The PDK used here is ASAP7 with modified .lib files: the timing, capacitance and power values were changed, while the .lef, .gds and wire RC files are unchanged. All results below are for the modified .lib, and differ from what the original PDK gives.

===== src/rtl/mirror_display_pkg.sv =====
// Shared definitions for the mirror display selector and any other
// Mirror_Display users: the selector codes that drive the mux SS input,
// the button FSM state encoding and a small helper for stepping the selector.
package mirror_display_pkg;

   localparam logic [1:0] SEL_TEMPERATURE = 2'd0;
   localparam logic [1:0] SEL_AVG_MPG     = 2'd1;
   localparam logic [1:0] SEL_INST_MPG    = 2'd2;
   localparam logic [1:0] SEL_MILES_REM   = 2'd3;

   typedef enum logic [1:0] {
      ST_IDLE     = 2'd0,
      ST_DB_PRESS = 2'd1,
      ST_HELD     = 2'd2,
      ST_DB_REL   = 2'd3
   } state_e;

   // Miles remaining wraps back to Temperature through the natural 2-bit overflow.
   function automatic logic [1:0] nextSel(input logic [1:0] sel);
      return sel + 2'd1;
   endfunction

endpackage


===== src/rtl/mirror_display_selector_sync_2ff.sv =====
// Two-flop synchroniser for a single asynchronous input bit.
// Both flops clear on the asynchronous active-low reset.
module sync_2ff (
   input  logic clk,
   input  logic rst_n,
   input  logic d_i,
   output logic q_o
);

   logic meta_q;
   logic sync_q;

   // The first flop may go metastable; the second gives it a full cycle to settle.
   always_ff @(posedge clk or negedge rst_n) begin
      if (!rst_n) begin
         meta_q <= 1'b0;
         sync_q <= 1'b0;
      end else begin
         meta_q <= d_i;
         sync_q <= meta_q;
      end
   end

   assign q_o = sync_q;

endmodule


===== src/rtl/mirror_display_selector.sv =====
// Mirror display selector: turns one dashboard pushbutton into the 2-bit SS
// code for the mirror display mux. The button is synchronised and debounced;
// each accepted press steps SS, and a long hold forces it back to Temperature.
// Optional build macro AUTO_SCROLL_EN adds a dwell timer that steps SS on its
// own while auto_en is high and the button is idle.
module mirror_display_selector
   import mirror_display_pkg::*;
#(
   parameter int DEBOUNCE_CYCLES   = 50000,
   parameter int LONG_PRESS_CYCLES = 2000000,
   parameter int DWELL_CYCLES      = 5000000
) (
   input  logic       clk,
   input  logic       rst_n,
   input  logic       btn_raw,
   input  logic       auto_en,
   output logic [1:0] ss,
   output logic       ss_changed
);

   localparam int CW = $clog2(DEBOUNCE_CYCLES);
   localparam int HW = $clog2(LONG_PRESS_CYCLES);

   localparam logic [CW-1:0] DEB_LAST  = CW'(DEBOUNCE_CYCLES - 1);
   localparam logic [HW-1:0] HOLD_LAST = HW'(LONG_PRESS_CYCLES - 1);
   localparam logic [HW-1:0] HOLD_MAX  = {HW{1'b1}};

   logic          btnS;
   state_e        state_q, state_d;
   logic [CW-1:0] cnt_q, cnt_d;
   logic [HW-1:0] hcnt_q, hcnt_d;
   logic          longDone_q, longDone_d;
   logic [1:0]    ss_q, ss_d;
   logic          ssChanged_q;
   logic          btnAdvance;
   logic          longClear;
   logic          dwellExpire;

   sync_2ff uBtnSync (
      .clk   (clk),
      .rst_n (rst_n),
      .d_i   (btn_raw),
      .q_o   (btnS)
   );

   // State register: FSM state, debounce/hold counters, selector and change pulse.
   always_ff @(posedge clk or negedge rst_n) begin
      if (!rst_n) begin
         state_q     <= ST_IDLE;
         cnt_q       <= '0;
         hcnt_q      <= '0;
         longDone_q  <= 1'b0;
         ss_q        <= SEL_TEMPERATURE;
         ssChanged_q <= 1'b0;
      end else begin
         state_q     <= state_d;
         cnt_q       <= cnt_d;
         hcnt_q      <= hcnt_d;
         longDone_q  <= longDone_d;
         ss_q        <= ss_d;
         ssChanged_q <= (ss_d != ss_q);
      end
   end

   // Next-state logic: debounce press and release, then time the hold.
   // Bounce during release drops back to HELD without touching the selector,
   // so a single press can only ever advance SS once.
   always_comb begin
      state_d    = state_q;
      cnt_d      = cnt_q;
      hcnt_d     = hcnt_q;
      longDone_d = longDone_q;
      btnAdvance = 1'b0;
      longClear  = 1'b0;
      case (state_q)
         ST_IDLE: begin
            if (btnS) begin
               state_d = ST_DB_PRESS;
               cnt_d   = '0;
            end
         end
         ST_DB_PRESS: begin
            if (!btnS) begin
               state_d = ST_IDLE;
            end else if (cnt_q == DEB_LAST) begin
               state_d    = ST_HELD;
               hcnt_d     = '0;
               longDone_d = 1'b0;
               btnAdvance = 1'b1;
            end else begin
               cnt_d = cnt_q + 1'b1;
            end
         end
         ST_HELD: begin
            if (hcnt_q != HOLD_MAX) begin
               hcnt_d = hcnt_q + 1'b1;
            end
            if ((hcnt_q == HOLD_LAST) && !longDone_q) begin
               longClear  = 1'b1;
               longDone_d = 1'b1;
            end
            if (!btnS) begin
               state_d = ST_DB_REL;
               cnt_d   = '0;
            end
         end
         ST_DB_REL: begin
            if (btnS) begin
               state_d = ST_HELD;
            end else if (cnt_q == DEB_LAST) begin
               state_d = ST_IDLE;
            end else begin
               cnt_d = cnt_q + 1'b1;
            end
         end
         default: begin
            state_d = ST_IDLE;
         end
      endcase
   end

   // Output logic: long hold wins over any advance; a button advance and a
   // dwell expiry in the same cycle still step the selector only once.
   always_comb begin
      ss_d = ss_q;
      if (longClear) begin
         ss_d = SEL_TEMPERATURE;
      end else if (btnAdvance || dwellExpire) begin
         ss_d = nextSel(ss_q);
      end
   end

`ifdef AUTO_SCROLL_EN
   localparam int DW = $clog2(DWELL_CYCLES);
   localparam logic [DW-1:0] DWELL_LAST = DW'(DWELL_CYCLES - 1);

   logic [DW-1:0] dwell_q, dwell_d;

   // Dwell timer only runs while auto-scroll is requested and the button is idle.
   always_comb begin
      dwell_d     = dwell_q;
      dwellExpire = 1'b0;
      if (!auto_en || (state_q != ST_IDLE) || btnAdvance) begin
         dwell_d = '0;
      end else if (dwell_q == DWELL_LAST) begin
         dwell_d     = '0;
         dwellExpire = 1'b1;
      end else begin
         dwell_d = dwell_q + 1'b1;
      end
   end

   // Dwell counter register.
   always_ff @(posedge clk or negedge rst_n) begin
      if (!rst_n) begin
         dwell_q <= '0;
      end else begin
         dwell_q <= dwell_d;
      end
   end
`else
   logic unusedAutoEn;
   assign unusedAutoEn = auto_en;
   assign dwellExpire  = 1'b0;
`endif

   assign ss         = ss_q;
   assign ss_changed = ssChanged_q;

endmodule


===== config.mk =====
export PLATFORM = asap7
export DESIGN_NAME = mirror_display_selector
export DESIGN_NICKNAME = d
export VERILOG_FILES = /design/src/rtl/mirror_display_pkg.sv /design/src/rtl/mirror_display_selector_sync_2ff.sv /design/src/rtl/mirror_display_selector.sv
export SDC_FILE = /design/constraint.sdc
export NUM_CORES = 1
export LEC_CHECK = 0
export BC_NLDM_LIB_FILES = /design/modified/asap7sc7p5t_AO_RVT_FF_nldm_211120.lib /design/modified/asap7sc7p5t_INVBUF_RVT_FF_nldm_220122.lib /design/modified/asap7sc7p5t_OA_RVT_FF_nldm_211120.lib /design/modified/asap7sc7p5t_SIMPLE_RVT_FF_nldm_211120.lib /design/modified/asap7sc7p5t_SEQ_RVT_FF_nldm_220123.lib
export BUFFER_PORTS_ARGS = -buffer_cell BUFx2_ASAP7_75t_R
export CAP_MARGIN = 40
export CORE_MARGIN = 1
export CORE_UTILIZATION = 30
export CORNER = BC
export CTS_BUF_LIST = BUFx4_ASAP7_75t_R
export CTS_CLUSTER_DIAMETER = 15
export DETAILED_ROUTE_END_ITERATION = 6
export RECOVER_POWER = 25
export SLEW_MARGIN = 10
export SYNTH_ARGS = -nofsm -noshare
export SYNTH_HDL_FRONTEND = slang
export SYNTH_HIERARCHICAL = 1
export SYNTH_MINIMUM_KEEP_SIZE = 0
export SYNTH_SLANG_ARGS = --single-unit

===== constraint.sdc =====
# times in ps, capacitances in fF
create_clock -name clk -period 200 [get_ports clk]
set_input_delay 20 -clock clk [delete_from_list [all_inputs] [get_ports clk]]
set_output_delay 20 -clock clk [all_outputs]
set_load 0.5 [all_outputs]

===== asap7_excerpts/config.mk =====
# From asap7/config.mk (excerpt)
# The design's config.mk overrides what is set with ?=.
export DONT_USE_CELLS          = *x1p*_ASAP7* *xp*_ASAP7*
export DONT_USE_CELLS          += SDF* ICG*
export MIN_ROUTING_LAYER       ?= M2
export MIN_CLK_ROUTING_LAYER   ?= M4
export MAX_ROUTING_LAYER       ?= M7

===== asap7_excerpts/tech.lef =====
# From asap7/lef/asap7_tech_1x_201209.lef (excerpt)
LAYER M2
  TYPE ROUTING ;
  DIRECTION HORIZONTAL ;
  WIDTH 0.018 ;
  PITCH 0.045 0.036 ;
END M2
LAYER M3
  TYPE ROUTING ;
  DIRECTION VERTICAL ;
  PITCH 0.036 ;
  WIDTH 0.018 ;
END M3
LAYER M4
  TYPE ROUTING ;
  DIRECTION HORIZONTAL ;
  PITCH 0.048 ;
  WIDTH 0.024 ;
END M4
LAYER M5
  TYPE ROUTING ;
  DIRECTION VERTICAL ;
  PITCH 0.048 ;
  WIDTH 0.024 ;
END M5
LAYER M6
  TYPE ROUTING ;
  DIRECTION HORIZONTAL ;
  PITCH 0.064 ;
  WIDTH 0.032 ;
END M6
LAYER M7
  TYPE ROUTING ;
  DIRECTION VERTICAL ;
  PITCH 0.064 ;
  WIDTH 0.032 ;
  TYPE ROUTING ;
  DIRECTION VERTICAL ;
END M7
# From asap7/lef/asap7sc7p5t_28_R_1x_220121a.lef (excerpt)
SITE asap7sc7p5t
  CLASS CORE ;
  SIZE 0.054 BY 0.270 ;
END asap7sc7p5t

===== asap7_excerpts/setRC.tcl =====
# From asap7/setRC.tcl (excerpt)
# kohm/um and fF/um, for estimates until the routed wires are extracted.
set_layer_rc -layer M2 -resistance 4.62311E-02 -capacitance 1.84542E-01
set_layer_rc -layer M3 -resistance 3.63251E-02 -capacitance 1.53955E-01
set_layer_rc -layer M4 -resistance 2.03083E-02 -capacitance 1.89434E-01
set_layer_rc -layer M5 -resistance 1.93005E-02 -capacitance 1.71593E-01
set_layer_rc -layer M6 -resistance 1.18619E-02 -capacitance 1.76146E-01
set_layer_rc -layer M7 -resistance 1.25311E-02 -capacitance 1.47030E-01
set_wire_rc -signal -resistance 3.23151E-02 -capacitance 1.73323E-01
set_wire_rc -clock -resistance 5.13971E-02 -capacitance 1.44549E-01

===== asap7_excerpts/modified/cells.lib =====
/* Modified .lib (not the original ASAP7 values) */
/* Excerpt of the modified library that the flow read. Cells: for some kinds of gate, the type with
   the most total area after synthesis of the first run. It also covers part of the worst setup path
   after synthesis of the first run. Delay tables are given for some arcs of that path, cut to the
   rows and columns near its slews and loads. Where several tables fit an arc's edges, the slowest
   sets its delay; tables that set no delay on this path are left out. The other tables are samples,
   cut to their first index points. Units and nominal conditions, the same in each file, are given
   once. Other cells, attributes and tables are omitted. */
/* /design/modified/asap7sc7p5t_AO_RVT_FF_nldm_211120.lib (modified) */
library (asap7sc7p5t_AO_RVT_FF_nldm_211120) {
  delay_model : table_lookup;
  capacitive_load_unit (1,ff);
  leakage_power_unit : "1pW";
  time_unit : "1ps";
  voltage_unit : "1V";
  nom_voltage : 0.77;
  lu_table_template (delay_template_7x7_x1) {
    variable_1 : input_net_transition;
    variable_2 : total_output_net_capacitance;
  }
  power_lut_template (power_template_7x7_x1) {
    variable_1 : input_transition_time;
    variable_2 : total_output_net_capacitance;
  }
  cell (AO21x1_ASAP7_75t_R) {
    area : 0.08748;
    leakage_power () {
      value : 109.9;
    }
    pin (Y) {
      direction : output;
      function : "(A1 * A2) + (B)";
      internal_power () {
        related_pin : "B";
        when : "(!A1 * !A2)";
        rise_power (power_template_7x7_x1) {
          index_1 ("5, 10");
          index_2 ("0.72, 1.44");
          values ( \
            "0.114598, 0.119989", \
            "0.109095, 0.113532" \
          );
        }
      }
    }
    pin (A1) {
      direction : input;
      capacitance : 0.527007;
    }
    pin (A2) {
      direction : input;
      capacitance : 0.539047;
    }
    pin (B) {
      direction : input;
      capacitance : 0.539294;
    }
  }
  cell (AO32x1_ASAP7_75t_R) {
    area : 0.11664;
    pin (Y) {
      direction : output;
      function : "(A1 * A2 * A3) + (B1 * B2)";
      timing () {
        related_pin : "B1";
        timing_sense : positive_unate;
        timing_type : combinational;
        when : "(A1 * A2 * !A3 * B2)";
        cell_fall (delay_template_7x7_x1) {
          index_1 ("5, 10, 20");
          index_2 ("0.72, 1.44");
          values ( \
            "18.1837, 20.3518", \
            "19.3449, 21.5363", \
            "22.0976, 24.2865" \
          );
        }
      }
    }
    pin (A1) {
      direction : input;
      capacitance : 0.472543;
    }
    pin (A2) {
      direction : input;
      capacitance : 0.399276;
    }
    pin (A3) {
      direction : input;
      capacitance : 0.439831;
    }
    pin (B1) {
      direction : input;
      capacitance : 0.413023;
    }
    pin (B2) {
      direction : input;
      capacitance : 0.376626;
    }
  }
}
/* /design/modified/asap7sc7p5t_INVBUF_RVT_FF_nldm_220122.lib (modified) */
library (asap7sc7p5t_INVBUF_RVT_FF_nldm_211120) {
  lu_table_template (delay_template_7x7_x1) {
    variable_1 : input_net_transition;
    variable_2 : total_output_net_capacitance;
  }
  cell (BUFx2_ASAP7_75t_R) {
    area : 0.0729;
    leakage_power () {
      value : 104.374;
    }
    pin (Y) {
      direction : output;
      function : "A";
    }
    pin (A) {
      direction : input;
      capacitance : 0.4097;
    }
  }
  cell (BUFx6f_ASAP7_75t_R) {
    area : 0.1458;
    pin (Y) {
      direction : output;
      function : "A";
      timing () {
        related_pin : "A";
        timing_sense : positive_unate;
        timing_type : combinational;
        cell_fall (delay_template_7x7_x1) {
          index_1 ("5, 10");
          index_2 ("2.88, 5.76, 11.52");
          values ( \
            "8.74657, 9.96975, 12.0253", \
            "10.0238, 11.2381, 13.3087" \
          );
        }
      }
    }
    pin (A) {
      direction : input;
      capacitance : 0.946544;
    }
  }
  cell (INVx1_ASAP7_75t_R) {
    area : 0.04374;
    leakage_power () {
      value : 60.6661;
    }
    pin (Y) {
      direction : output;
      function : "!A";
      timing () {
        related_pin : "A";
        timing_sense : negative_unate;
        timing_type : combinational;
        cell_rise (delay_template_7x7_x1) {
          index_1 ("5, 10");
          index_2 ("0.72, 1.44, 2.88");
          values ( \
            "3.4492, 4.76071, 7.32886", \
            "4.43076, 5.87751, 8.43409" \
          );
        }
      }
    }
    pin (A) {
      direction : input;
      capacitance : 0.485438;
    }
  }
}
/* /design/modified/asap7sc7p5t_OA_RVT_FF_nldm_211120.lib (modified) */
library (asap7sc7p5t_OA_RVT_FF_nldm_211120) {
  lu_table_template (delay_template_7x7_x1) {
    variable_1 : input_net_transition;
    variable_2 : total_output_net_capacitance;
  }
  power_lut_template (power_template_7x7_x1) {
    variable_1 : input_transition_time;
    variable_2 : total_output_net_capacitance;
  }
  cell (OAI21x1_ASAP7_75t_R) {
    area : 0.11664;
    leakage_power () {
      value : 192.307;
    }
    pin (Y) {
      direction : output;
      function : "(!A1 * !A2) + (!B)";
      timing () {
        related_pin : "A1";
        timing_sense : negative_unate;
        timing_type : combinational;
        cell_rise (delay_template_7x7_x1) {
          index_1 ("5, 10");
          index_2 ("0.72, 1.44");
          values ( \
            "4.72694, 5.91482", \
            "5.6603, 6.82955" \
          );
        }
      }
      internal_power () {
        related_pin : "B";
        when : "(!A1 * A2)";
        rise_power (power_template_7x7_x1) {
          index_1 ("5, 10");
          index_2 ("0.72, 1.44");
          values ( \
            "0.376598, 0.38388", \
            "0.367874, 0.372268" \
          );
        }
      }
    }
    pin (A1) {
      direction : input;
      capacitance : 1.0905;
    }
    pin (A2) {
      direction : input;
      capacitance : 0.94945;
    }
    pin (B) {
      direction : input;
      capacitance : 1.21342;
    }
  }
}
/* /design/modified/asap7sc7p5t_SIMPLE_RVT_FF_nldm_211120.lib (modified) */
library (asap7sc7p5t_SIMPLE_RVT_FF_nldm_250407) {
  lu_table_template (delay_template_7x7) {
    variable_1 : input_net_transition;
    variable_2 : total_output_net_capacitance;
  }
  cell (AND2x2_ASAP7_75t_R) {
    area : 0.08748;
    cell_leakage_power : 176.382;
    leakage_power () {
      value : 176.382;
    }
    pin (Y) {
      direction : output;
      function : "(A * B)";
    }
    pin (A) {
      direction : input;
      capacitance : 0.475043;
    }
    pin (B) {
      direction : input;
      capacitance : 0.484689;
    }
  }
  cell (AND2x4_ASAP7_75t_R) {
    area : 0.1458;
    pin (Y) {
      direction : output;
      function : "(A * B)";
      timing () {
        related_pin : "A";
        timing_sense : positive_unate;
        timing_type : combinational;
        cell_fall (delay_template_7x7) {
          index_1 ("10, 20");
          index_2 ("2.88, 5.76, 11.52");
          values ( \
            "12.1375, 13.8335, 16.736", \
            "14.648, 16.3427, 19.2481" \
          );
        }
      }
    }
    pin (A) {
      direction : input;
      capacitance : 0.947764;
    }
    pin (B) {
      direction : input;
      capacitance : 0.913332;
    }
  }
  cell (NAND2x1_ASAP7_75t_R) {
    area : 0.08748;
    cell_leakage_power : 132.171;
    leakage_power () {
      value : 132.171;
    }
    pin (Y) {
      direction : output;
      function : "(!A) + (!B)";
      timing () {
        related_pin : "A";
        timing_sense : negative_unate;
        timing_type : combinational;
        cell_rise (delay_template_7x7) {
          index_1 ("5, 10, 20");
          index_2 ("0.72, 1.44, 2.88");
          values ( \
            "4.49787, 5.65918, 7.91659", \
            "5.44851, 6.61676, 8.88954", \
            "7.13069, 8.52072, 10.8831" \
          );
        }
      }
    }
    pin (A) {
      direction : input;
      capacitance : 0.971082;
    }
    pin (B) {
      direction : input;
      capacitance : 0.972495;
    }
  }
  cell (NOR2x1_ASAP7_75t_R) {
    area : 0.08748;
    cell_leakage_power : 73.8554;
    leakage_power () {
      value : 73.8554;
    }
    pin (Y) {
      direction : output;
      function : "(!A * !B)";
      timing () {
        related_pin : "A";
        timing_sense : negative_unate;
        timing_type : combinational;
        cell_rise (delay_template_7x7) {
          index_1 ("5, 10");
          index_2 ("0.72, 1.44");
          values ( \
            "4.87375, 6.23068", \
            "5.74918, 7.14942" \
          );
        }
      }
    }
    pin (A) {
      direction : input;
      capacitance : 0.871552;
    }
    pin (B) {
      direction : input;
      capacitance : 0.883352;
    }
  }
  cell (OR3x1_ASAP7_75t_R) {
    area : 0.08748;
    cell_leakage_power : 99.7452;
    leakage_power () {
      value : 99.7452;
    }
    pin (Y) {
      direction : output;
      function : "(A) + (B) + (C)";
    }
    pin (A) {
      direction : input;
      capacitance : 0.53603;
    }
    pin (B) {
      direction : input;
      capacitance : 0.502813;
    }
    pin (C) {
      direction : input;
      capacitance : 0.52994;
    }
  }
  cell (OR3x2_ASAP7_75t_R) {
    area : 0.10206;
    pin (Y) {
      direction : output;
      function : "(A) + (B) + (C)";
      timing () {
        related_pin : "A";
        timing_sense : positive_unate;
        timing_type : combinational;
        cell_fall (delay_template_7x7) {
          index_1 ("5, 10, 20");
          index_2 ("1.44, 2.88, 5.76, 11.52");
          values ( \
            "17.5073, 19.7562, 23.3965, 29.5045", \
            "18.4463, 20.6881, 24.3297, 30.4374", \
            "20.6412, 22.8783, 26.514, 32.6153" \
          );
        }
      }
    }
    pin (A) {
      direction : input;
      capacitance : 0.536748;
    }
    pin (B) {
      direction : input;
      capacitance : 0.50277;
    }
    pin (C) {
      direction : input;
      capacitance : 0.527595;
    }
  }
  cell (TIEHIx1_ASAP7_75t_R) {
    area : 0.04374;
    cell_leakage_power : 0.89944;
    leakage_power () {
      value : 0.89944;
    }
    pin (H) {
      direction : output;
      function : "1";
    }
  }
  cell (XOR2x2_ASAP7_75t_R) {
    area : 0.16038;
    cell_leakage_power : 235.003;
    leakage_power () {
      value : 235.003;
    }
    pin (Y) {
      direction : output;
      function : "(A * !B) + (!A * B)";
      timing () {
        related_pin : "A";
        timing_sense : non_unate;
        timing_type : combinational;
        cell_rise (delay_template_7x7) {
          index_1 ("5, 10");
          index_2 ("1.44, 2.88");
          values ( \
            "21.5932, 24.0099", \
            "22.9649, 25.3854" \
          );
        }
      }
    }
    pin (A) {
      direction : input;
      capacitance : 0.846452;
    }
    pin (B) {
      direction : input;
      capacitance : 0.919479;
    }
  }
}
/* /design/modified/asap7sc7p5t_SEQ_RVT_FF_nldm_220123.lib (modified) */
library (asap7sc7p5t_SEQ_RVT_FF_nldm_220123) {
  lu_table_template (delay_template_7x7) {
    variable_1 : input_net_transition;
    variable_2 : total_output_net_capacitance;
  }
  power_lut_template (passive_power_template_7x1) {
    variable_1 : input_transition_time;
  }
  cell (DFFASRHQNx1_ASAP7_75t_R) {
    area : 0.37908;
    leakage_power () {
      value : 253.592;
    }
    pin (QN) {
      direction : output;
      function : "IQN";
      timing () {
        related_pin : "CLK";
        timing_sense : non_unate;
        timing_type : rising_edge;
        cell_fall (delay_template_7x7) {
          index_1 ("5, 10");
          index_2 ("2.88, 5.76");
          values ( \
            "36.0026, 43.4202", \
            "37.1868, 44.6022" \
          );
        }
      }
    }
    pin (CLK) {
      direction : input;
      capacitance : 0.49812;
      internal_power () {
        when : "(!D * !RESETN * !SETN * !QN)";
        rise_power (passive_power_template_7x1) {
          index_1 ("5, 10, 20");
          values ( \
            "0.257565, 0.253838, 0.250228" \
          );
        }
      }
    }
    pin (D) {
      direction : input;
      capacitance : 0.617195;
    }
    pin (RESETN) {
      direction : input;
      capacitance : 0.79488;
    }
    pin (SETN) {
      direction : input;
      capacitance : 1.15282;
    }
    ff (IQN,IQNN) {
      clear : "!SETN";
      clocked_on : "CLK";
      next_state : "!D";
      preset : "!RESETN";
    }
  }
}

# results with the modified .lib
The excerpt's cells in the synthesized netlist of the first run --
Instances and area:
- DFFASRHQNx1 | count 45, area 17.059 um2
- OAI21x1 | count 22, area 2.566 um2
- AO21x1 | count 21, area 1.837 um2
- OR3x1 | count 21, area 1.837 um2
- INVx1 | count 29, area 1.268 um2
- NAND2x1 | count 14, area 1.225 um2
- AND2x2 | count 10, area 0.875 um2
- XOR2x2 | count 5, area 0.802 um2
- NOR2x1 | count 9, area 0.787 um2
- BUFx2 | count 10, area 0.729 um2
- BUFx6f | count 3, area 0.437 um2
- AO32x1 | count 3, area 0.350 um2
- AND2x4 | count 1, area 0.146 um2
- OR3x2 | count 1, area 0.102 um2
- TIEHIx1 | count 2, area 0.087 um2
- other types (18) | count 73, area 8.223 um2
- total | count 269, area 38.331 um2

Slew, load and delay along the worst setup path after synthesis of the first run --
No wires, ideal clock.
Launch: kind register to register, launch clock arrival 0.0 ps
Arc by arc:
- DFFASRHQNx1 | arc CLK to QN, transitions rise to fall, input transition 0.0 ps, load 3.33 fF, arc delay 36.0 ps
- OR5x1 | arc D to Y, transitions fall to fall, input transition 22.3 ps, load 2.98 fF, arc delay 32.8 ps
- OR5x1 | arc C to Y, transitions fall to fall, input transition 17.8 ps, load 0.94 fF, arc delay 25.5 ps
- BUFx6f | arc A to Y, transitions fall to fall, input transition 9.7 ps, load 5.20 fF, arc delay 10.9 ps
- OR3x2 | arc A to Y, transitions fall to fall, input transition 5.9 ps, load 3.86 fF, arc delay 21.2 ps
- AND2x4 | arc A to Y, transitions fall to fall, input transition 12.6 ps, load 4.74 fF, arc delay 13.9 ps
- AO32x1 | arc B1 to Y, transitions fall to fall, input transition 7.2 ps, load 0.49 fF, arc delay 18.0 ps
- BUFx3 | arc A to Y, transitions fall to fall, input transition 6.8 ps, load 0.61 fF, arc delay 8.9 ps
End of the path: arrival time 167.0 ps, data required time 196.5 ps, path slack 29.5 ps

# results with the modified .lib
==> results of run 1 <==
==> stage by stage <==
stage,std cells,setup WS (ps)
finish,400,21.9
global placement,390,26.2
detailed placement,390,25.1
CTS,400,22.3
global route,400,15.3
floorplan,312,29.5
==> layer usage <==
metal | vias to the layer above | track usage [%] | share of wire, %
M6 | 0 | 0 | 0
M1 | 980 | - | -
M2 | 1485 | 11.9 | 44
M5 | 0 | 1.44 | 1.8
M4 | 5 | 0.917 | 5.8
M7 | - | 0 | 0
M3 | 88 | 8.93 | 48
==> report_power, final <==
group	internal, mW	total, mW	switching (mW)
sequential	0.151	0.155	0.00430
clock	0.0573	0.164	0.107
combinational	0.00761	0.0329	0.0252
total	0.215	0.352	0.137
==> registers in the layout (all words and copies together) (netlist names) <==
register / cells
hcnt_q: 21
cnt_q: 16
ss: 2
state_q: 2
longDone_q: 1
ss_changed: 1
uBtnSync/meta_q: 1
uBtnSync/q_o: 1
==> cells in the mapped netlist (all sizes together) (8+ instances only) <==
cell | count | area share [%]
AND2 | 11 | 2.7
AO21 | 21 | 4.8
BUF | 17 | 4.0
DFFASRHQN | 45 | 45
INV | 31 | 3.7
NAND2 | 14 | 3.2
NOR2 | 9 | 2.1
OA21 | 10 | 2.7
OAI21 | 22 | 6.7
OR3 | 22 | 5.1
OR4 | 8 | 2.1
OR5 | 8 | 2.4
==> cell families (layout without fill, tap and decap cells) <==
logic type / Yosys count / in the layout / share of synthesized area, %
AO/OA/AOI/OAI: 74 / 74 / 21.3
flip-flops: 45 / 45 / 44.5
AND/OR/NAND/NOR: 91 / 91 / 22.5
XOR/XNOR: 9 / 9 / 3.80
buffers and inverters: 48 / 54 / 7.65
other: 2 / 45 / 0.228
==> layout by cell type, fill, tap and decap left out <==
master	instances
OA31x2	1
INVx3	3
AND3x1	6
OR3x1	21
NOR3x1	2
OAI21x1	22
NOR2x1	9
INVx1	29
INVx2	2
AOI22x1	3
BUFx2	7
TIEHIx1	45
XOR2x2	5
NAND2x1	14
XNOR2x2	3
AND4x1	7
XNOR2x1	1
DFFASRHQNx1	45
AO22x1	1
OAI22x1	2
AND2x2	10
AO21x1	21
OR3x2	1
OR5x1	8
AOI21x1	7
AO32x1	3
AO22x2	1
OA211x2	3
BUFx4	5
OA21x2	10
AND2x4	1
OR2x2	4
OR4x1	8
BUFx3	8
==> critical path, delay by kind of cell (launching register included) <==
family	cells	cell delay [ps]
AOI/OAI and AO/OA	1	10
DFF	1	40
and+or+nand+nor	4	115
==> cell type report <==
cell class | count | share of cell area [%]
inverter | 31 | 3.29
clock inverter | 3 | 0.441
multi-input combinational | 174 | 42.5
sequential | 45 | 39.7
tie | 45 | 4.58
clock buffer | 5 | 1.19
timing repair buffer | 15 | 2.81
tap | 82 | 5.56
==> final timing paths <==
| path | cells past startpoint | to | slack, ps |
|---|---|---|---|
| setup / recovery | 5 | hcnt_q[19]$_DFFE_PN0P_ | 22 |
| hold / removal | 3 | uBtnSync/meta_q$_DFF_PN0_ | 4 |
| setup reg to reg | 5 | hcnt_q[19]$_DFFE_PN0P_ | 22 |
| hold reg to reg | 1 | uBtnSync/q_o$_DFF_PN0_ | 24 |
| max in group asynchronous | 1 | hcnt_q[20]$_DFFE_PN0P_ | 158 |
| min in group asynchronous | 1 | cnt_q[5]$_DFFE_PN0P_ | 4 |
==> timing repair <==
| item | CTS | global route |
|---|---|---|
| hold endpoints to repair | 1 | 0 |
| hold buffers | 2 | 0 |
| setup buffers | 0 | 0 |
==> results.md, run 1 <==
* Status: complete, no violations
* Largest net degree at the start of global routing at 46
* Async set-reset flop share out of synthesis at 100%
* H-tree depth at 2
* Root buffer cell: BUFx4
* Top-level port count at 7
* Core box area at 124 sq um
* CP Class: reg2reg
* Reg clk slew, reported paths at 14 ps
* Post-CTS resize count at 0
* Worst path arrival time at 198 ps
* Share of cells above drive strength 1 at 20.1%
* CTS buffer count at 5
* Worst r2r src: hcnt_q[3]$_DFFE_PN0P_
* VDD IR max at 4070 uV
* Register area share after synthesis at 44.5%
* Area of the multi-input gates at 18.3 sq um
* Crit. End Element: register
* Slowest CP cell: DFFASRHQNx1
* Synth Area per Inst at 0.142 sq um
* Routed wl M4 at 38 um
* First-pass GRT wire length at 1.11 mm
* M3 wire length at 318 um
* Tcrit/Tclk final at between 80% and 90%
* Power Dens Cells at 8190 nW/um^2
* DR iter-0 viols at 65
* Hold crit path type: in2reg
* Vias in the first global route at between 2000 and 2500
* Inserted Diodes at 0
* FF/Latch Area at 17.1 sq um
* Max cap viols at 0
* Hold Crit Start: btn_raw
* Yosys warns at 33
* Worst setup SP type: register
* Hpwl dp at 468 um
* Crit path launch: hcnt_q[3]$_DFFE_PN0P_
* Final nets at 321
* Setup violations, final at 0
* Min cycle time layout at 178 ps
* Slew Limit Fails at 0
* GRT Resource Usage Total at 4.71%
* Hold Slack at 4.00 ps
* CTS Buffer Depth at 2
* Starting Density at a little under a third
* Cells after synthesis at 269
* CP dominant cell by count: OR5x1
* M2 WL at 287 um
* RSZ-0062 raised after global routing: no
* Worst Path Required at 220 ps
* Global route overflow at 0
* Util after Layout at 34.6%
* CP Cell Sequence: OR5x1 > OR4x1 > OR3x1 > OR5x1 > AOI22x1
* Die Area at 177 sq um
* Area post-placement at 42.2 sq um
* Cell area after layout at between 40 and 50 sq um
* Post-DRT Antenna Nets at 0
* CTS Sinks at 45
* Hold Vio Cnt, Final at 0
* Latest clock arrival within the worst-skew pair at 31 ps
* Rel. slew slack at 56.1%
* Setup TNS at 0 ps
* CP Max Fanout at 8
* Vias/cell at 6.40
* Die width at 13.3 um
* Largest stage delay on the critical path at 40 ps
* Clk_skew at ~2.1 ps
* Drt pass-1 iters at 4
* Synth Register Bits at 45
* Routability cong. at 0.512
* Port bufs at 5
* # rows at 41
* CTS tree: built
* Leakage at 31.2 nW
* Total vias in the final route at roughly 2600
* Pwr Total at 0.352 mW
* Post-synth top flop: DFFASRHQNx1
* FMAX at 5610 MHz
* Distinct cell type count of the synthesized netlist at 33
* DRC Markers at 0
* Synth-to-layout area growth at 12.2%
* Drt wl/cell at 1.64 um
* Total Wirelength at 656 um
* Die H at 13.3 um
* Fill count at 602
* Worst Max-Slew Pin Slew at 140 ps
* Area of the mapped netlist at 38.3 sq um
Power figures use the tool's default switching activity.
==> run 2: changes to the inputs <==
CORE_UTILIZATION = 55   (was 30)
PLACE_DENSITY = 0.74   (was unset)
# results with the modified .lib
==> results.md, run 2 (synthesis gave the netlist of run 1 again) <==
* Vias/cell at 6.80
* Top reg by flops: hcnt_q
* CP Max Fanout at 8
* Final nets at 320
* Crit. End Element: register
* Die H at between 10 and 15 um
* Slowest CP cell: DFFASRHQNx1
* Worst r2r src: hcnt_q[3]$_DFFE_PN0P_
* Worst Path Required at 221 ps
* First-pass GRT wire length at 1.02 mm
* CP dominant cell by count: OR4x1
* Post-DRT Antenna Nets at 0
* Largest registers: hcnt_q x21, cnt_q x16
* Largest delay share family, worst path: simple AND/OR/NAND/NOR gates
* Largest net degree at the start of global routing at 46
* CTS buffer count at 5
* Max cap viols at 0
* Port bufs at 5
* Worst setup SP type: register
* Most frequent cells in the layout: DFFASRHQNx1, TIEHIx1, INVx1
* Leakage at 31.0 nW
* Clk_skew at 2.49 ps
* Largest register FFs at 21
* Starting Density at 56.9%
* Global route overflow at 0
* Vias in the first global route at roughly 2200
* Dpl ws at 27.0 ps
* CTS Sinks at 45
* DRC Markers at 0
* Drt wl/cell at between 1.5 and 2 um
* CTS Buffer Depth at 2
* VDD IR max at 2410 uV
* Hpwl dp at roughly 440 um
* Buf/Inv on CP at 1
* RSZ-0062 raised after global routing: no
* Setup TNS at 0 ps
* H-tree depth at 2
* Total Wirelength at 612 um
* Top-level port count at 7
* Die Area at ~110 sq um
* Largest stage delay on the critical path at 40 ps
* # rows at 30
* R2r setup slk at approximately 23 ps
* Routability cong. at roughly 0.57
* Min cycle time layout at roughly 180 ps
* Hold crit path type: in2reg
* Worst-case reg-to-reg path depth at 6
* Power Dens Cells at 8300 nW/um^2
* Hold Slack at 4.10 ps
* CP Class: reg2reg
* Total vias in the final route at ~2600
* R2R Path End: hcnt_q[18]$_DFFE_PN0P_
* CTS tree: built
* Share of cells above drive strength 1 at 19.6%
* Reg clk slew, reported paths at around 15 ps
* FMAX at roughly 5700 MHz
* Core box area at around 67 sq um
* Status: complete, no violations
* Inserted Diodes at 0
* DR iter-0 viols at 42
* Drt pass-1 iters at 3
* Worst path arrival time at 197 ps
* Hold Crit Start: btn_raw
* Root buffer cell: BUFx4
* Post-CTS resize count at 0
* Tcrit/Tclk final at 88.3%
* CP Cell Sequence: OR5x1 > OR4x1 > BUFx3 > OR4x1 > XNOR2x1 > OAI22x1
* Rel. slew slack at ~64%
* Setup violations, final at 0
* Hold Vio Cnt, Final at 0
* Latest clock arrival within the worst-skew pair at ~31 ps
* Die width at 10.3 um
* Hold Path Cell Cnt at 3
* CP Depth at 6
* Synth-to-layout area growth at 10.3%
* GRT Resource Usage Total at 7.19%
* Slew Limit Fails at 0
* WHS Endpoint: uBtnSync/meta_q$_DFF_PN0_
* Setup ws final at 23.4 ps
* Worst Max-Slew Pin Slew at roughly 110 ps
==> run 2: worst max path at each step <==
stage                               start                endpoint  slack [ps]
finish              hcnt_q[3]$_DFFE_PN0P_  hcnt_q[18]$_DFFE_PN0P_          23
global route        hcnt_q[3]$_DFFE_PN0P_  hcnt_q[19]$_DFFE_PN0P_          22
CTS                 hcnt_q[3]$_DFFE_PN0P_  hcnt_q[18]$_DFFE_PN0P_          24
detailed placement  hcnt_q[3]$_DFFE_PN0P_  hcnt_q[19]$_DFFE_PN0P_          27
global placement    hcnt_q[3]$_DFFE_PN0P_  hcnt_q[18]$_DFFE_PN0P_          29
floorplan            cnt_q[3]$_DFFE_PN0P_  hcnt_q[11]$_DFFE_PN0P_          29
==> run 2: final cells by class <==
class / instances / area [sq um]
repair buffers: 14 / 1.12
flip-flops and latches: 45 / 17.1
clock buffers: 5 / 0.510
clock inverters: 3 / 0.190
well taps: 60 / 1.75
multi-input cells: 174 / 18.3
tie cells: 45 / 1.97
inverters: 31 / 1.41
fillers: 373 / 25.1
==> run 2: worst reg2reg max path, delay by kind of cell (launching register included) <==
kind                      cells  stage delay (ps)
and+or+nand+nor               3               86
xor gates and xnor gates      1               15
buffers and inverters         1               18
AOI/OAI and AO/OA             1                6
DFF                           1               40
==> run 2: layer usage <==
layer	wire length (um)	part of all wire, %	vias up	global-route usage, %
M1	-	-	978	-
M3	295	48	126	13.5
M7	0	0	-	0
M2	263	43	1450	18.7
M5	7	1.1	0	1.70
M4	45	7.4	8	1.41
M6	0	0	0	0
==> run 2: timing repair <==
action | in CTS | in global routing
hold buffers | 2 | 0
hold endpoints to repair | 1 | 0
setup endpoints to repair | 0 | 0
setup buffers | 0 | 0
==> run 2: power by group <==
part | leakage [nW] | total [mW] | internal, mW | switching, mW
Clock | 0.669 | 0.163 | 0.0576 | 0.106
Sequential | 6.04 | 0.155 | 0.150 | 0.00449
Combinational | 24.3 | 0.0326 | 0.00761 | 0.0250
Total | 31.0 | 0.351 | 0.216 | 0.135
==> run 2: through the flow <==
stage	total power [mW]	cells	cell area [sq um]	utilization (%)
4_1_cts	0.353	377	42.3	62.7
3_5_place_dp	0.190	367	41.4	61.5
2_1_floorplan	0.184	312	40.2	-
6_report	0.351	377	42.3	62.7
5_1_grt	0.365	377	42.3	62.7
3_3_place_gp	0.190	367	41.4	61.5
==> run 3: changes to the inputs <==
clock period = 210 ps   (was 200 ps; I/O delays follow)
# results with the modified .lib
==> results.md, run 3 (synthesis gave the netlist of run 1 again) <==
* Slowest CP cell: DFFASRHQNx1
* Routed wl M4 at 55 um
* CTS Buffer Depth at 2
* Drt pass-1 iters at 3
* CP Max Fanout at 7
* CP dominant cell by count: OR5x1
* RSZ-0062 raised after global routing: no
* # rows at 30
* Routability cong. at about 0.57
* Non-Filler Instances at roughly 370
* Starting Density at 56.9%
* Hold Slack at 4.48 ps
* Drt wl/cell at 1.65 um
* Hpwl dp at 436 um
* M3 wire length at between 200 and 300 um
* CTS Hold Bufs at 2
* Vias/cell at about 7
* Hold Vio Cnt, Final at 0
* Power Dens Cells at 7960 nW/um^2
* CTS tree: built
* Die H at 10.3 um
* Placed insts at 364
* Largest delay share family, worst path: simple AND/OR/NAND/NOR gates
* Port bufs at 5
* Most frequent cells in the layout: DFFASRHQNx1, TIEHIx1, INVx1
* Post-DRT Antenna Nets at 0
* Clk_skew at 2.73 ps
* M2 WL at 258 um
* Cell area after layout at 42.0 sq um
* Pwr Total at between 0.3 and 0.4 mW
* Buf/Inv on CP at 0
* Leakage at approximately 30 nW
* Largest stage delay on the critical path at 40 ps
* Share of cells above drive strength 1 at a little under a fifth
* Inserted Diodes at 0
* R2r setup slk at 29 ps
* Total Wirelength at approximately 620 um
* Top-level port count at 7
* Hold crit path type: in2reg
* Rel. slew slack at 65.5%
* Global route overflow at 0
* FMAX at approximately 5500 MHz
* Core box area at between 60 and 70 sq um
* Worst Max-Slew Pin Slew at about 110 ps
* Tcrit/Tclk final at between 80% and 90%
* Largest register FFs at 21
* Setup TNS at 0 ps
* Die Area at 107 sq um
* Total vias in the final route at about 2600
* DR iter-0 viols at 46
* CP Cell Sequence: OR5x1 > OR5x1 > OR3x2 > XNOR2x2 > AND2x2
* CTS Sinks at 45
* Post-CTS setup buffers at 0
* Synth-to-layout area growth at 9.58%
* CTS buffer count at 5
* Largest net degree at the start of global routing at 46
* VDD IR max at 2390 uV
* Post-CTS resize count at 0
* Min cycle time layout at 181 ps
* Max cap viols at 0
* Latest clock arrival within the worst-skew pair at 32 ps
* Top reg by flops: hcnt_q
* CP Class: reg2reg
* Final nets at between 300 and 400
* Slew Limit Fails at 0
* Die width at 10.3 um
* Area post-placement at between 40 and 50 sq um
* Worst Path Required at 231 ps
* Crit. End Element: register
* Worst setup SP type: register
* GRT Resource Usage Total at ~7.4%
* Setup violations, final at 0
* Fill count at around 380
* Worst path arrival time at 203 ps
* Vias in the first global route at between 2000 and 2500
* Largest registers: hcnt_q x21, cnt_q x16
* DRC Markers at 0
* Root buffer cell: BUFx4
* Status: complete, no violations
* DR top layer: M5
* First-pass GRT wire length at 1.05 mm
* Reg clk slew, reported paths at roughly 15 ps
* H-tree depth at 2
## run 3: changes by cell type in the layout (fill, tap and decap cells not counted)
cell,change
BUFx3,-3
INVx1,-1
INVx2,+2
INVx3,-1
## run 3: area by class of cell
type	count	area, sq um	area share (%)
Inverter	31	1.41	3.37
Multi-Input combinational cell	174	18.3	43.5
Clock buffer	5	0.510	1.21
Timing Repair Buffer	11	0.860	2.05
Clock inverter	3	0.190	0.451
Tap cell	60	1.75	4.17
Sequential cell	45	17.1	40.6
Tie cell	45	1.97	4.69
## run 3: worst paths after layout
kind | endpoint | start | depth (start not counted)
max reg2reg | ss[0]$_DFF_PN0_ | cnt_q[3]$_DFFE_PN0P_ | 5
min reg2reg | uBtnSync/q_o$_DFF_PN0_ | uBtnSync/meta_q$_DFF_PN0_ | 1
max | ss[0]$_DFF_PN0_ | cnt_q[3]$_DFFE_PN0P_ | 5
min | uBtnSync/meta_q$_DFF_PN0_ | btn_raw | 3
min in group asynchronous | uBtnSync/meta_q$_DFF_PN0_ | rst_n | 1
max in group asynchronous | hcnt_q[19]$_DFFE_PN0P_ | rst_n | 1
## run 3: tightest hold or removal path, cell delays in order
cell and delay [ps]:
BUFx2 8, BUFx2 8, BUFx2 9
## run 3: power breakdown
group / switching [mW] / internal (mW)
clock: 0.101 / 0.0546
sequential: 0.00406 / 0.143
combinational: 0.0244 / 0.00727
total: 0.129 / 0.205
## run 3: per-stage QoR
stage	util, %	setup slack [ps]
2_1_floorplan	-	39.5
3_3_place_gp	61.1	31.8
3_5_place_dp	61.1	31.3
4_1_cts	62.4	28.7
5_1_grt	62.4	24.0
6_report	62.4	28.5
## run 3: routing by layer
layer	vias up	global-route usage [%]
M1	973	-
M2	1495	18.7
M3	129	13.8
M4	9	2.12
M5	0	1.70
M6	0	0
M7	-	0
